<file path="config.mk">
export PLATFORM = asap7
export DESIGN_NAME = umi_merge_arbiter
export DESIGN_NICKNAME = d
export VERILOG_FILES = /design/src/rtl/umi_merge_arbiter.sv
export SDC_FILE = /design/constraint.sdc
export NUM_CORES = 1
export LEC_CHECK = 0
export BUFFER_PORTS_ARGS = -buffer_cell BUFx2_ASAP7_75t_R
export CAP_MARGIN = 20
export CORE_AREA = 2.5 2.5 35.8 36
export CORNER = BC
export DETAILED_ROUTE_END_ITERATION = 8
export DIE_AREA = 0 0 38.3 38.5
export GPL_ROUTABILITY_DRIVEN = 0
export GPL_TIMING_DRIVEN = 0
export PLACE_DENSITY_LB_ADDON = 0.2
export SLEW_MARGIN = 20
export SYNTH_ARGS = -nofsm -noshare
export SYNTH_HDL_FRONTEND = slang
export SYNTH_SLANG_ARGS = --single-unit
</file>
<file path="constraint.sdc">
# times in ps, capacitances in fF
create_clock -name clk -period 470 [get_ports clk]
set_clock_uncertainty 10 [all_clocks]
set_input_delay 94 -clock clk [delete_from_list [all_inputs] [get_ports clk]]
set_output_delay 94 -clock clk [all_outputs]
set_load 1 [all_outputs]
</file>
<file path="src/rtl/umi_merge_arbiter.sv">
// umi_merge_arbiter: round-robin N:1 UMI arbiter that keeps a grant for whole messages in front of a merge engine
// Ports: clk, nreset (async, active-low); umi_in_{valid,cmd,dstaddr,srcaddr,data} per requester (packed i*W +: W),
// umi_in_ready per requester; umi_out_{valid,cmd,dstaddr,srcaddr,data} to the merge engine, umi_out_ready from it;
// umi_out_src is the index of the requester currently forwarded.
// Optional macro UMI_MERGE_ARB_HOLD_EN: keep the grant for up to MAXMSG back-to-back messages (HOLD state).
module umi_merge_arbiter #(
    parameter int N      = 4,
    parameter int CW     = 32,
    parameter int AW     = 64,
    parameter int DW     = 64,
    parameter int MAXMSG = 8
) (
    input  logic                 clk,
    input  logic                 nreset,
    input  logic [N-1:0]         umi_in_valid,
    input  logic [N*CW-1:0]      umi_in_cmd,
    input  logic [N*AW-1:0]      umi_in_dstaddr,
    input  logic [N*AW-1:0]      umi_in_srcaddr,
    input  logic [N*DW-1:0]      umi_in_data,
    output logic [N-1:0]         umi_in_ready,
    output logic                 umi_out_valid,
    output logic [CW-1:0]        umi_out_cmd,
    output logic [AW-1:0]        umi_out_dstaddr,
    output logic [AW-1:0]        umi_out_srcaddr,
    output logic [DW-1:0]        umi_out_data,
    input  logic                 umi_out_ready,
    output logic [$clog2(N)-1:0] umi_out_src
);
    localparam int SW = $clog2(N);
    typedef enum logic [1:0] {IDLE, LOCK, HOLD} state_t;
    state_t        state;
    logic [SW-1:0] owner, ptr, arb, gnt, idx;
    logic          commit, eom;
    // Scan from farthest to nearest after ptr so the nearest valid requester wins.
    always_comb begin
        arb = '0;
        idx = '0;
        for (int k = N; k >= 1; k--) begin
            idx = SW'((int'(ptr) + k) % N);
            if (umi_in_valid[idx]) arb = idx;
        end
    end
    assign gnt             = (state == LOCK || (state == HOLD && umi_in_valid[owner])) ? owner : arb;
    assign umi_out_valid   = umi_in_valid[gnt];
    assign umi_out_cmd     = umi_in_cmd[gnt*CW +: CW];
    assign umi_out_dstaddr = umi_in_dstaddr[gnt*AW +: AW];
    assign umi_out_srcaddr = umi_in_srcaddr[gnt*AW +: AW];
    assign umi_out_data    = umi_in_data[gnt*DW +: DW];
    assign umi_in_ready    = umi_out_ready ? N'(1) << gnt : '0;
    assign umi_out_src     = gnt;
    assign commit          = umi_out_valid & umi_out_ready;
    // Standard UMI command unpack places cmd_eom at bit 22.
    assign eom             = umi_out_cmd[22];
`ifdef UMI_MERGE_ARB_HOLD_EN
    localparam int MW = $clog2(MAXMSG + 1);
    logic [MW-1:0] msg_cnt, cnt_base, cnt_nxt;
    logic          more;
    // A new owner starts its message count from zero.
    assign cnt_base = (gnt != owner) ? '0 : msg_cnt;
    assign cnt_nxt  = cnt_base + MW'(1);
    assign more     = cnt_nxt < MW'(MAXMSG);
`endif
    // Any offered packet becomes the owner's; a stall or an unfinished message locks the grant.
    always_ff @(posedge clk or negedge nreset) begin
        if (!nreset) begin
            state   <= IDLE;
            owner   <= '0;
            ptr     <= SW'(N - 1);
`ifdef UMI_MERGE_ARB_HOLD_EN
            msg_cnt <= '0;
`endif
        end else begin
            if (umi_out_valid) begin
                owner   <= gnt;
                ptr     <= gnt;
`ifdef UMI_MERGE_ARB_HOLD_EN
                msg_cnt <= cnt_base;
`endif
            end
            if (commit && eom) begin
`ifdef UMI_MERGE_ARB_HOLD_EN
                state   <= more ? HOLD : IDLE;
                msg_cnt <= more ? cnt_nxt : '0;
`else
                state   <= IDLE;
`endif
            end else if (umi_out_valid) begin
                state <= LOCK;
`ifdef UMI_MERGE_ARB_HOLD_EN
            end else if (state == HOLD && !(|umi_in_valid)) begin
                state   <= IDLE;
                msg_cnt <= '0;
`endif
            end
        end
    end
endmodule

</file>
# == After elaboration in Yosys (flattened, before gate mapping) ==
# Index checks and enable logic that the tools add are counted.
# W data, S select, Z words.
# op_classes
n_mux,20
shift,5
add_sub_neg,4
bitwise_logic,1
eq_ne,2
order_cmp,6
reduce_logical,4
# op_table
operator,n
$shiftx A256 B9 Y64,3
$shiftx A128 B8 Y32,1
$lt A2 B3 Y1 const B,6
$mux W2,7
$bmux W1 S2,6
$mux W1,6
$add A2 B1 Y2 const B,2
$add A2 B2 Y2 const B,2
$mux W4,1
$shl A1 B2 Y4 const A,1
$eq A2 B1 Y1 const B,1
$eq A2 B2 Y1 const B,1
$logic_and A1 B1 Y1,2
$reduce_bool A2 Y1,1
$and A1 B1 Y1,1
$logic_or A1 B1 Y1,1
# totals
regBits,6
input_bits,903
wordCells,45

# == Depth between registers and ports, before layout ==
# Gate-level depths: netlist of run 1.
# logic_depth
word_depth,13
ltp_mapped,11
depth_no_buf,9

# == Worst setup path after synthesis of run 1 ==
# No wires, ideal clock.
# synth_path
path_kind,input -> output
from,in umi_in_valid[1]
to,out umi_out_data[0]
arrival_ps,270.2
cell_stages,10
setup_slack_ps,95.8
path_cell_list,BUFx6f > NAND2x1 > OA211x2 > OA211x2 > AO21x1 > INVx2 > BUFx3 > BUFx2 > OR2x2 > OA21x2
# synth_between
elab_chain_len,8
word_cells_on_any_way,18
# synth_lines
element,line_no,source
from (decl),15,"input logic [N-1:0] umi_in_valid,"
$bmux W1 S2,40,if (umi_in_valid[idx]) arb = idx;
$mux W1 (implied by the code),40,
$mux W2 (4 in a row),40,
$mux W2 (*),43,assign gnt = (state == LOCK || (state == HOLD && umi_in_valid[owner])) ? owner : arb;
$shiftx A256 B9 Y64 (*),48,assign umi_out_data = umi_in_data[gnt*DW +: DW];
to (decl),25,"output logic [DW-1:0] umi_out_data,"
# Every way passes the cells marked *; elsewhere a longest branch is shown, timed or not. The select of a mux whose other input is x is not followed.

# == Worst setup path after layout of run 1 ==
# layout_path
from,in umi_in_valid[1]
to,out umi_out_srcaddr[27]
# layout_between
elab_chain_len,8
word_cells_on_any_way,18
# layout_lines
element,line_no,source
$bmux W1 S2,40,
$mux W1 (implied by the code),40,
$mux W2 (4 in a row),40,
$mux W2 (*),43,
$shiftx A256 B9 Y64 (*),47,assign umi_out_srcaddr = umi_in_srcaddr[gnt*AW +: AW];
to (decl),24,"output logic [AW-1:0] umi_out_srcaddr,"
# Marks and branches as above.

==> reports/summary.txt, run 1 <==
WL M3 -> 5150 um
Via count -> 22400
Period utilization -> 0.968
Final Hold Viols -> 0
Fillers -> 5672
Max H-tree Level -> 1
Pre-CTS setup slack -> 22.4 ps
Setup TNS -> 0 ps
Reg2Reg Depth -> 10
Cell area after layout -> 235 um^2
CTS tree -> built
DR WL/cell -> 4.64 um
CTS buffer count -> 3
Worst setup SP type -> primary input
Post_cts resized -> 0
Synth top area share -> 0.277
CP endpoint kind -> output pin
Drt first pass iters -> 4
Total grt overflow -> 0
CTS sink cnt -> 5
Crit path max fanout -> 10
Clock network power share -> 0.007
HPWL Detailed -> 12700 um
Die Width -> 38.3 um
Largest net degree at the start of global routing -> 11
Total chip power -> 5.26 mW
# rows -> 123
Syn Inst Count -> 1598
Multi-input logic area -> 125 um^2
Post CTS Setup Buffer Count -> 0
Mapped Avg Cell Area -> 0.0895 um^2
Final ANT Viol Nets -> 0
Mapped cell area -> 143 um^2
Ys async rst share -> 1.00
Min-delay worst type -> reg -> reg
First-pass GRT wire length -> 17800 um
Ports -> 1134
Final core utilization -> 0.213
Part of the power in registers -> 0.006
Max_slew headroom -> 0.791
CP Data Arrival Time -> 351 ps
Pleak -> 158 nW
Crit-path most repeated cell -> BUFx2
Most frequent cells after synthesis -> AND3x1 (453), AO21x1 (452), OA21x2 (226), OR2x2 (224), BUFx2 (156)
Slew @ Worst Pin -> 66.8 ps
Max Transition Viols Final -> 0
DRC viols -> 0
Peak Freq -> 2200 MHz
Final worst path period need -> 455 ps
Top FF cell, synth -> DFFASRHQNx1
Sequential area share after synthesis -> 0.0133
# port buffers -> 1132
CTS clk-pin slew, worst paths -> 7 ps
Max stage delay cell, worst path -> BUFx2
Vias per inst -> 7.35
CP peak stage delay -> 39 ps
Worst skew pair latency -> 31 ps
Final WL -> 14100 um
Sequential Area -> 1.90 um^2
Final setup violating endpoints -> 0
Yosys reg bits -> 5
Status -> finished, final reports clean
Share of layout cells above drive strength 1 -> 0.656
Sw Ratio -> 0.468
Clk root buf -> BUFx8
Cell taking the most area after synthesis -> AND3x1
Max-cap viol count -> 0
Worst ir drop on vdd -> 3890 uV
Hold path depth -> 1
M2 Wirelength -> 4570 um
Comb power frac -> 0.986
Yosys warning total -> 1
PwrDens -> 22400 nW/um^2
Critical-path cell list -> BUFx6f > NOR2x1 > AO21x1 > AO221x1 > NAND2x1 > BUFx3 > BUFx2 > BUFx2 > AO21x1 > OA21x2 > BUFx2
Number of global-route vias before repair -> 20700
P_int -> 2.80 mW
Routed wl M4 -> 2390 um
DR iter-0 viols -> 341
CORE AREA -> 1100 um^2
Final net count -> 3642
Die Y -> 38.5 um
Antenna diode count -> 0
Crit path kind -> in -> out
Die area -> 1470 um^2
RSZ-0062 raised after global routing -> no
Sw power -> 2.46 mW
Synth cell types -> 25
Placed cell area -> 235 um^2
Most frequent cell after synthesis -> AND3x1
CTS max path bufs -> 2
Area Overhead vs Synth -> 64.5%
Ranking of synthesized cells by area -> AND3x1 (28%), AO21x1 (28%), OA21x2 (16%), OR2x2 (14%), BUFx2 (8.0%)
Initial Util -> 0.130
Post-cts hold buffer count -> 0
CP required -> 366 ps
Global Route Usage Sum -> 0.108
Worst setup margin -> 15.1 ps
## power groups by stage
stage / Clock [mW] / Sequential [mW] / Combinational (mW)
2_1_floorplan: 0 / 0.0316 / 3.49
3_3_place_gp: 0 / 0.0324 / 5.24
3_5_place_dp: 0 / 0.0324 / 5.23
4_1_cts: 0.0392 / 0.0323 / 5.24
5_1_grt: 0.0398 / 0.0328 / 5.43
6_report: 0.0389 / 0.0323 / 5.19
## kinds of logic (layout without fill, tap and decap cells)
logic type,Yosys count,in the layout,share of synthesized area
and+or+nand+nor,692,692,0.424
other,1,5,0.000306
DFF,5,5,0.0133
AOI/OAI and AO/OA,690,690,0.449
buffers and inverters,210,1346,0.113
## layout by cell type, fill, tap and decap left out, drive strengths merged, types with 2 or more instances in the layout
master,synthesis,final
OA21,226,226
OA211,3,3
AND2,4,4
OR3,2,2
OR2,224,224
AOI21,2,2
AND3,453,453
INV,8,8
OAI21,4,4
DFFASRHQN,5,5
BUF,202,1338
TIEHI,1,5
NAND2,4,4
AO21,452,452
NOR2,3,3
AOI221,2,2
## final timing paths
| check | startpoint | endpoint | slack [ps] |
|---|---|---|---|
| setup / recovery | umi_in_valid[1] | umi_out_srcaddr[27] | 15 |
| hold / removal | owner[0] | owner[0] | 29 |
| setup reg to reg | ptr[1] | owner[0] | 202 |
| hold reg to reg | owner[0] | owner[0] | 29 |
| min in group asynchronous | nreset | state[0] | 50 |
| max in group asynchronous | nreset | ptr[0] | 383 |
## flip-flops by register name (all words and copies together) (netlist names)
register,cells
owner,2
ptr,2
state,1
## stage by stage
step                hold WS (ps)  std cells
floorplan                   26.3       1602
global placement            28.2       3042
detailed placement          28.8       3042
CTS                         29.4       3046
global route                30.2       3046
finish                      28.9       3046
## critical path, delay by kind of cell
kind / cells / cell delay (ps)
AO/OA/AOI/OAI: 4 / 89
AND/OR/NAND/NOR: 2 / 23
buffers and inverters: 5 / 115
## metal layers
metal / global-route usage / vias to the layer above / part of all wire
M6: 0 / 6 / 0.00057
M2: 0.192 / 11500 / 0.32
M5: 0.0871 / 12 / 0.14
M3: 0.173 / 2138 / 0.36
M4: 0.0902 / 755 / 0.17
M1: - / 8013 / -
M7: 0 / - / 0.000071
## area by class of cell
type | instances | share of cell area
clock buffers | 4 | 0.00254
plain buffers | 202 | 0.0672
inverters | 8 | 0.00167
flip-flops and latches | 5 | 0.00806
multi-input cells | 1382 | 0.531
tie cells | 5 | 0.000929
repair buffers | 1132 | 0.351
well taps | 308 | 0.0382
Note: power is estimated with default switching activity, not from simulation.
==> run 2, diff against run 1 <==
Settings changed: CORE_AREA 2.5 2.5 35.8 36 to 2.5 2.5 36.6 36.8, DIE_AREA 0 0 38.3 38.5 to 0 0 39.1 39.3, RECOVER_POWER from default to 50.
==> run 2 against run 1 <==
  * First-iteration DRC count is 16% higher
  * Die area is 4.2% higher
  * Total power is 0.28% higher
  * Final area hardly changed
  * Critical path depth stayed put
  * Critical path type unchanged
  * Largest cell class unchanged
  * Largest power group unchanged
==> reports/summary.txt, run 2 (synthesized netlist as in run 1, its figures left out) <==
Crit. Startpoint -> umi_in_valid[3]
CP Data Arrival Time -> 351 ps (about the same)
Antenna diode count -> 0 (unchanged)
Slew @ Worst Pin -> 72.5 ps (+5.69 ps)
Vias per inst -> 7.16 (-2.5%)
Final Hold Viols -> 0 (unchanged)
Max-cap viol count -> 0 (unchanged)
PwrDens -> 22400 nW/um^2 (+0.22%)
Post-cts hold buffer count -> 0 (unchanged)
Placed cell area -> 235 um^2 (about the same)
CP peak stage delay -> 31 ps (-8 ps)
Instance count on the critical path -> 11 (unchanged)
Max stage delay cell, worst path -> BUFx2
Period utilization -> 0.968 (about the same)
Drt first pass iters -> 4 (unchanged)
Worst skew pair latency -> 31 ps (about the same)
Initial Util -> 0.124 (-0.00610)
Number of global-route vias before repair -> 20200 (-2.1%)
Peak Freq -> 2200 MHz (about the same)
Final worst path period need -> 455 ps (-0.168 ps)
Reg2Reg Depth -> 10 (unchanged)
Final net count -> 3642 (unchanged)
First-pass GRT wire length -> 17700 um (-0.74%)
Die Y -> 39.3 um (+2.1%)
Cell area after layout -> 235 um^2 (about the same)
Worst ir drop on vdd -> 3470 uV (-11%)
Total grt overflow -> 0 (unchanged)
Final setup violating endpoints -> 0 (unchanged)
Multi-input logic area -> 125 um^2 (unchanged)
Final ANT Viol Nets -> 0 (unchanged)
Sequential Area -> 1.90 um^2 (unchanged)
CTS clk-pin slew, worst paths -> 7 ps (about the same)
CORE AREA -> 1160 um^2 (+4.9%)
Worst setup margin -> 15.3 ps (+0.168 ps)
Critical-path cell list -> BUFx2 > NOR2x1 > OR3x1 > OA211x2 > AO21x1 > INVx1 > BUFx3 > BUFx2 > OR2x2 > OA21x2 > BUFx2
Min-delay worst type -> reg -> reg
Max_slew headroom -> 0.773 (-0.0178)
CTS max path bufs -> 2 (unchanged)
Setup TNS -> 0 ps (unchanged)
Worst setup SP type -> primary input
Area Overhead vs Synth -> 64.6% (about the same)
CP top delay family -> buffers and inverters
Hold path depth -> 1 (unchanged)
Crit path kind -> in -> out
Largest net degree at the start of global routing -> 11 (unchanged)
Most common cell after layout, fill and taps aside -> BUFx2
Total chip power -> 5.28 mW (+0.28%)
Die Width -> 39.1 um (+2.1%)
Register-to-register path setup slack -> 196 ps (-6 ps)
Max H-tree Level -> 1 (unchanged)
CTS buffer count -> 3 (unchanged)
Reg-to-Reg Start -> ptr[1]
HPWL Detailed -> 12900 um (+1.5%)
Global Route Usage Sum -> 0.104 (-0.00393)
Clk root buf -> BUFx8
CP endpoint kind -> output pin
Placed Cells -> 3050 (+0.26%)
Pleak -> 157 nW (about the same)
# port buffers -> 1132 (unchanged)
Crit-path most repeated cell -> BUFx2
Worst hold path startpoint -> owner[0]
Fillers -> 5876 (+3.6%)
CP required -> 366 ps (about the same)
CP Buf/Inv Count -> 5 (unchanged)
Ports -> 1134 (unchanged)
Hold_ws -> 28.9 ps (-0.00630 ps)
DRC viols -> 0 (unchanged)
RSZ-0062 raised after global routing -> no
Final WL -> 14200 um (+0.52%)
CTS sink cnt -> 5 (unchanged)
CP Capture Point -> umi_out_srcaddr[35]
Max Transition Viols Final -> 0 (unchanged)
# rows -> 126 (+2.4%)
Via count -> 21900 (-2.3%)
Post CTS Setup Buffer Count -> 0 (unchanged)
CTS tree -> built
Most frequent cells in the layout -> BUFx2 (1292), AND3x1 (453), AO21x1 (452)
DR iter-0 viols -> 397 (+16%)
FF-to-FF End -> owner[0]
DR WL/cell -> 4.66 um (+0.25%)
Final core utilization -> 0.203 (-0.00991)
Pre-CTS setup slack -> 16.6 ps (-5.79 ps)
Die area -> 1540 um^2 (+4.2%)
Crit path max fanout -> 10 (unchanged)
Status -> finished, final reports clean
Share of layout cells above drive strength 1 -> 0.656 (about the same)
Top Registers -> owner (2), ptr (2), state (1)
Post_cts resized -> 0 (unchanged)
Finished Layout Cells -> 3054 (+0.26%)
[run 2: cell types whose count changed in the layout (fill, tap and decap cells not counted)]
| cell | before | now |
|---|---|---|
| BUFx3 | 40 | 38 |
| BUFx2 | 1289 | 1292 |
| BUFx4f | 2 | 1 |
| INVx1 | 6 | 7 |
| INVx2 | 1 | 0 |
[run 2: layout make-up]
| cell class | count | share of cell area |
|---|---|---|
| buffer | 202 | 0.0668 |
| tap | 316 | 0.0391 |
| timing repair buffer | 1132 | 0.350 |
| inverter | 8 | 0.00161 |
| multi-input combinational | 1382 | 0.530 |
| clock buffer | 4 | 0.00254 |
| tie | 5 | 0.000929 |
| sequential | 5 | 0.00805 |
[run 2: metal layers]
| layer | GRT usage | vias up | wire (um) |
|---|---|---|---|
| M7 | 0 | - | 0 |
| M6 | 0 | 4 | 0 |
| M5 | 0.0890 | 4 | 2180 |
| M4 | 0.0849 | 732 | 2490 |
| M3 | 0.162 | 2090 | 5020 |
| M2 | 0.187 | 11000 | 4530 |
| M1 | - | 8013 | - |
[run 2: worst min-delay path by stage]
stage	end	slack, ps
final	owner[0]	29
after global routing	owner[0]	30
after CTS	owner[0]	29
after detailed placement	owner[0]	29
after global placement	owner[0]	29
after floorplan	owner[0]	26
[run 2: power breakdown]
group          internal, mW  total, mW  switching (mW)  leakage, nW
sequential           0.0256     0.0324         0.00672        0.574
combinational          2.74       5.21            2.46          156
clock                0.0314     0.0391         0.00770        0.500
total                  2.80       5.28            2.48          157
==> run 3, diff against run 2 <==
Settings changed: CELL_PAD_IN_SITES_DETAIL_PLACEMENT from default to 0, CELL_PAD_IN_SITES_GLOBAL_PLACEMENT from default to 1, CORE_AREA 2.5 2.5 36.6 36.8 to 2.5 2.5 36.4 36.6, DIE_AREA 0 0 39.1 39.3 to 0 0 38.9 39.1, SLEW_MARGIN 20 to default.
==> run 3 against run 2 <==
  * Via count shrank 1.0%
  * Flip-flop and latch count is the same
  * Global-route usage increased by 0.35 points
  * Critical path depth is the same
  * Count of clock-buffer cells in the layout unchanged
  * Combinational power hardly changed
  * Critical endpoint is now umi_out_srcaddr[41]
==> reports/summary.txt, run 3 (synthesized netlist as in run 1, its figures left out) <==
Status -> finished, final reports clean
Largest net degree at the start of global routing -> 11 (unchanged)
RSZ-0062 raised after global routing -> no
Total grt overflow -> 0 (unchanged)
Min-delay worst type -> reg -> reg
PwrDens -> 22300 nW/um^2 (-0.51%)
Routed wl M4 -> 2380 um (-4.6%)
Die Y -> 39.1 um (-0.51%)
Max stage delay cell, worst path -> BUFx2
Crit path max fanout -> 10 (unchanged)
Worst setup margin -> 13.7 ps (-1.56 ps)
Pre-CTS setup slack -> 5.83 ps (-10.8 ps)
CP peak stage delay -> 36 ps (+6 ps)
Setup TNS -> 0 ps (unchanged)
CP endpoint kind -> output pin
Final WL -> 14500 um (+1.8%)
WL M3 -> 5050 um (+0.66%)
Most common cell after layout, fill and taps aside -> BUFx2
Period utilization -> 0.971 (+0.00332)
Final ANT Viol Nets -> 0 (unchanged)
Antenna diode count -> 0 (unchanged)
Hold_ws -> 28.3 ps (-0.595 ps)
Worst setup SP type -> primary input
Max H-tree Level -> 1 (unchanged)
Die area -> 1520 um^2 (-1.0%)
Slew @ Worst Pin -> 76.1 ps (+3.63 ps)
Via count -> 21700 (-1.0%)
Crit path kind -> in -> out
Final net count -> 3641 (-0.027%)
Crit-path most repeated cell -> BUFx2
Area Overhead vs Synth -> 64.5% (about the same)
Max-cap viol count -> 0 (unchanged)
CP Buf/Inv Count -> 5 (unchanged)
M2 Wirelength -> 4840 um (+7.0%)
# rows -> 125 (-0.79%)
HPWL Detailed -> 13000 um (+0.70%)
Drt first pass iters -> 4 (unchanged)
Worst skew pair latency -> 32 ps (about the same)
CTS tree -> built
Final setup violating endpoints -> 0 (unchanged)
CP required -> 366 ps (about the same)
Final Hold Viols -> 0 (unchanged)
CP top delay family -> buffers and inverters
Top Registers -> owner (2), ptr (2), state (1)
Max_slew headroom -> 0.762 (-0.0113)
Number of global-route vias before repair -> 20400 (+0.74%)
Max Transition Viols Final -> 0 (unchanged)
Peak Freq -> 2190 MHz (-0.34%)
Fillers -> 5911 (+0.60%)
Die Width -> 38.9 um (-0.51%)
DRC viols -> 0 (unchanged)
Total chip power -> 5.25 mW (-0.58%)
CTS sink cnt -> 5 (unchanged)
CTS buffer count -> 3 (unchanged)
CTS clk-pin slew, worst paths -> 7 ps (about the same)
CTS max path bufs -> 2 (unchanged)
Share of layout cells above drive strength 1 -> 0.656 (about the same)
Ports -> 1134 (unchanged)
CP Data Arrival Time -> 352 ps (+2 ps)
Vias per inst -> 7.10 (-0.89%)
First-pass GRT wire length -> 18100 um (+2.3%)
# port buffers -> 1132 (unchanged)
Final worst path period need -> 456 ps (+1.56 ps)
Worst ir drop on vdd -> 3180 uV (-8.6%)
Global Route Usage Sum -> 0.107 (+0.00354)
DR WL/cell -> 4.75 um (+1.9%)
DR iter-0 viols -> 303 (-24%)
Most frequent cells in the layout -> BUFx2 (1293), AND3x1 (453), AO21x1 (452)
Critical-path cell list -> BUFx2 > NOR2x1 > OR3x1 > OA211x2 > AO21x1 > INVx2 > BUFx2 > BUFx2 > OR2x2 > OA21x2 > BUFx2
Initial Util -> 0.125 (+0.00158)
Pleak -> 157 nW (about the same)
CORE AREA -> 1140 um^2 (-1.3%)
Clk root buf -> BUFx8
==> run 3: cell types whose count changed in the layout (fill, tap and decap cells not counted) <==
cell and delta:
INVx1 -1, BUFx3 -2, INVx2 +1, BUFx2 +1
==> run 3: area by class of cell <==
type / instances / area (um^2) / area share
buffer: 201 / 15.6 / 0.0664
clock buffer: 4 / 0.598 / 0.00254
inverter: 8 / 0.394 / 0.00167
multi-input combinational: 1382 / 125 / 0.531
sequential: 5 / 1.90 / 0.00806
tap: 313 / 9.13 / 0.0388
tie: 5 / 0.219 / 0.000930
timing repair buffer: 1132 / 82.5 / 0.351
==> run 3: where the power goes <==
group          switching [mW]  leakage (nW)  internal (mW)
combinational            2.44           156           2.74
clock                 0.00785         0.500         0.0314
sequential            0.00664         0.574         0.0256
==> run 3: final timing paths <==
check                                 from  slack [ps]  cells after the start             endpoint
hold / removal                    owner[0]          28                      1             owner[0]
setup / recovery           umi_in_valid[3]          14                     11  umi_out_srcaddr[41]
min in group asynchronous           nreset          50                      1             state[0]
setup reg to reg                    ptr[1]         183                     10             owner[0]
max in group asynchronous           nreset         382                      1               ptr[0]
hold reg to reg                   owner[0]          28                      1             owner[0]
==> run 3: timing repair <==
item | CTS | global route
endpoints found under the setup margin | 0 | 6
gates resized for setup | 0 | 2
setup buffers | 0 | 0
hold buffers | 0 | 0
==> run 3: layer usage <==
metal | global-route usage | part of all wire | vias to the layer above
M7 | 0 | 0.00028 | -
M6 | 0 | 0.00014 | 4
M2 | 0.197 | 0.33 | 10900
M1 | - | - | 8011
M3 | 0.164 | 0.35 | 1906
M5 | 0.0944 | 0.15 | 26
M4 | 0.0872 | 0.16 | 773
==> run 3: stage by stage <==
stage,utilization,cell area [um^2],cells
after floorplan,-,143,1602
after global routing,0.206,235,3050
after detailed placement,0.206,235,3047
after CTS,0.206,235,3051
final,0.206,235,3050
after global placement,0.206,235,3047
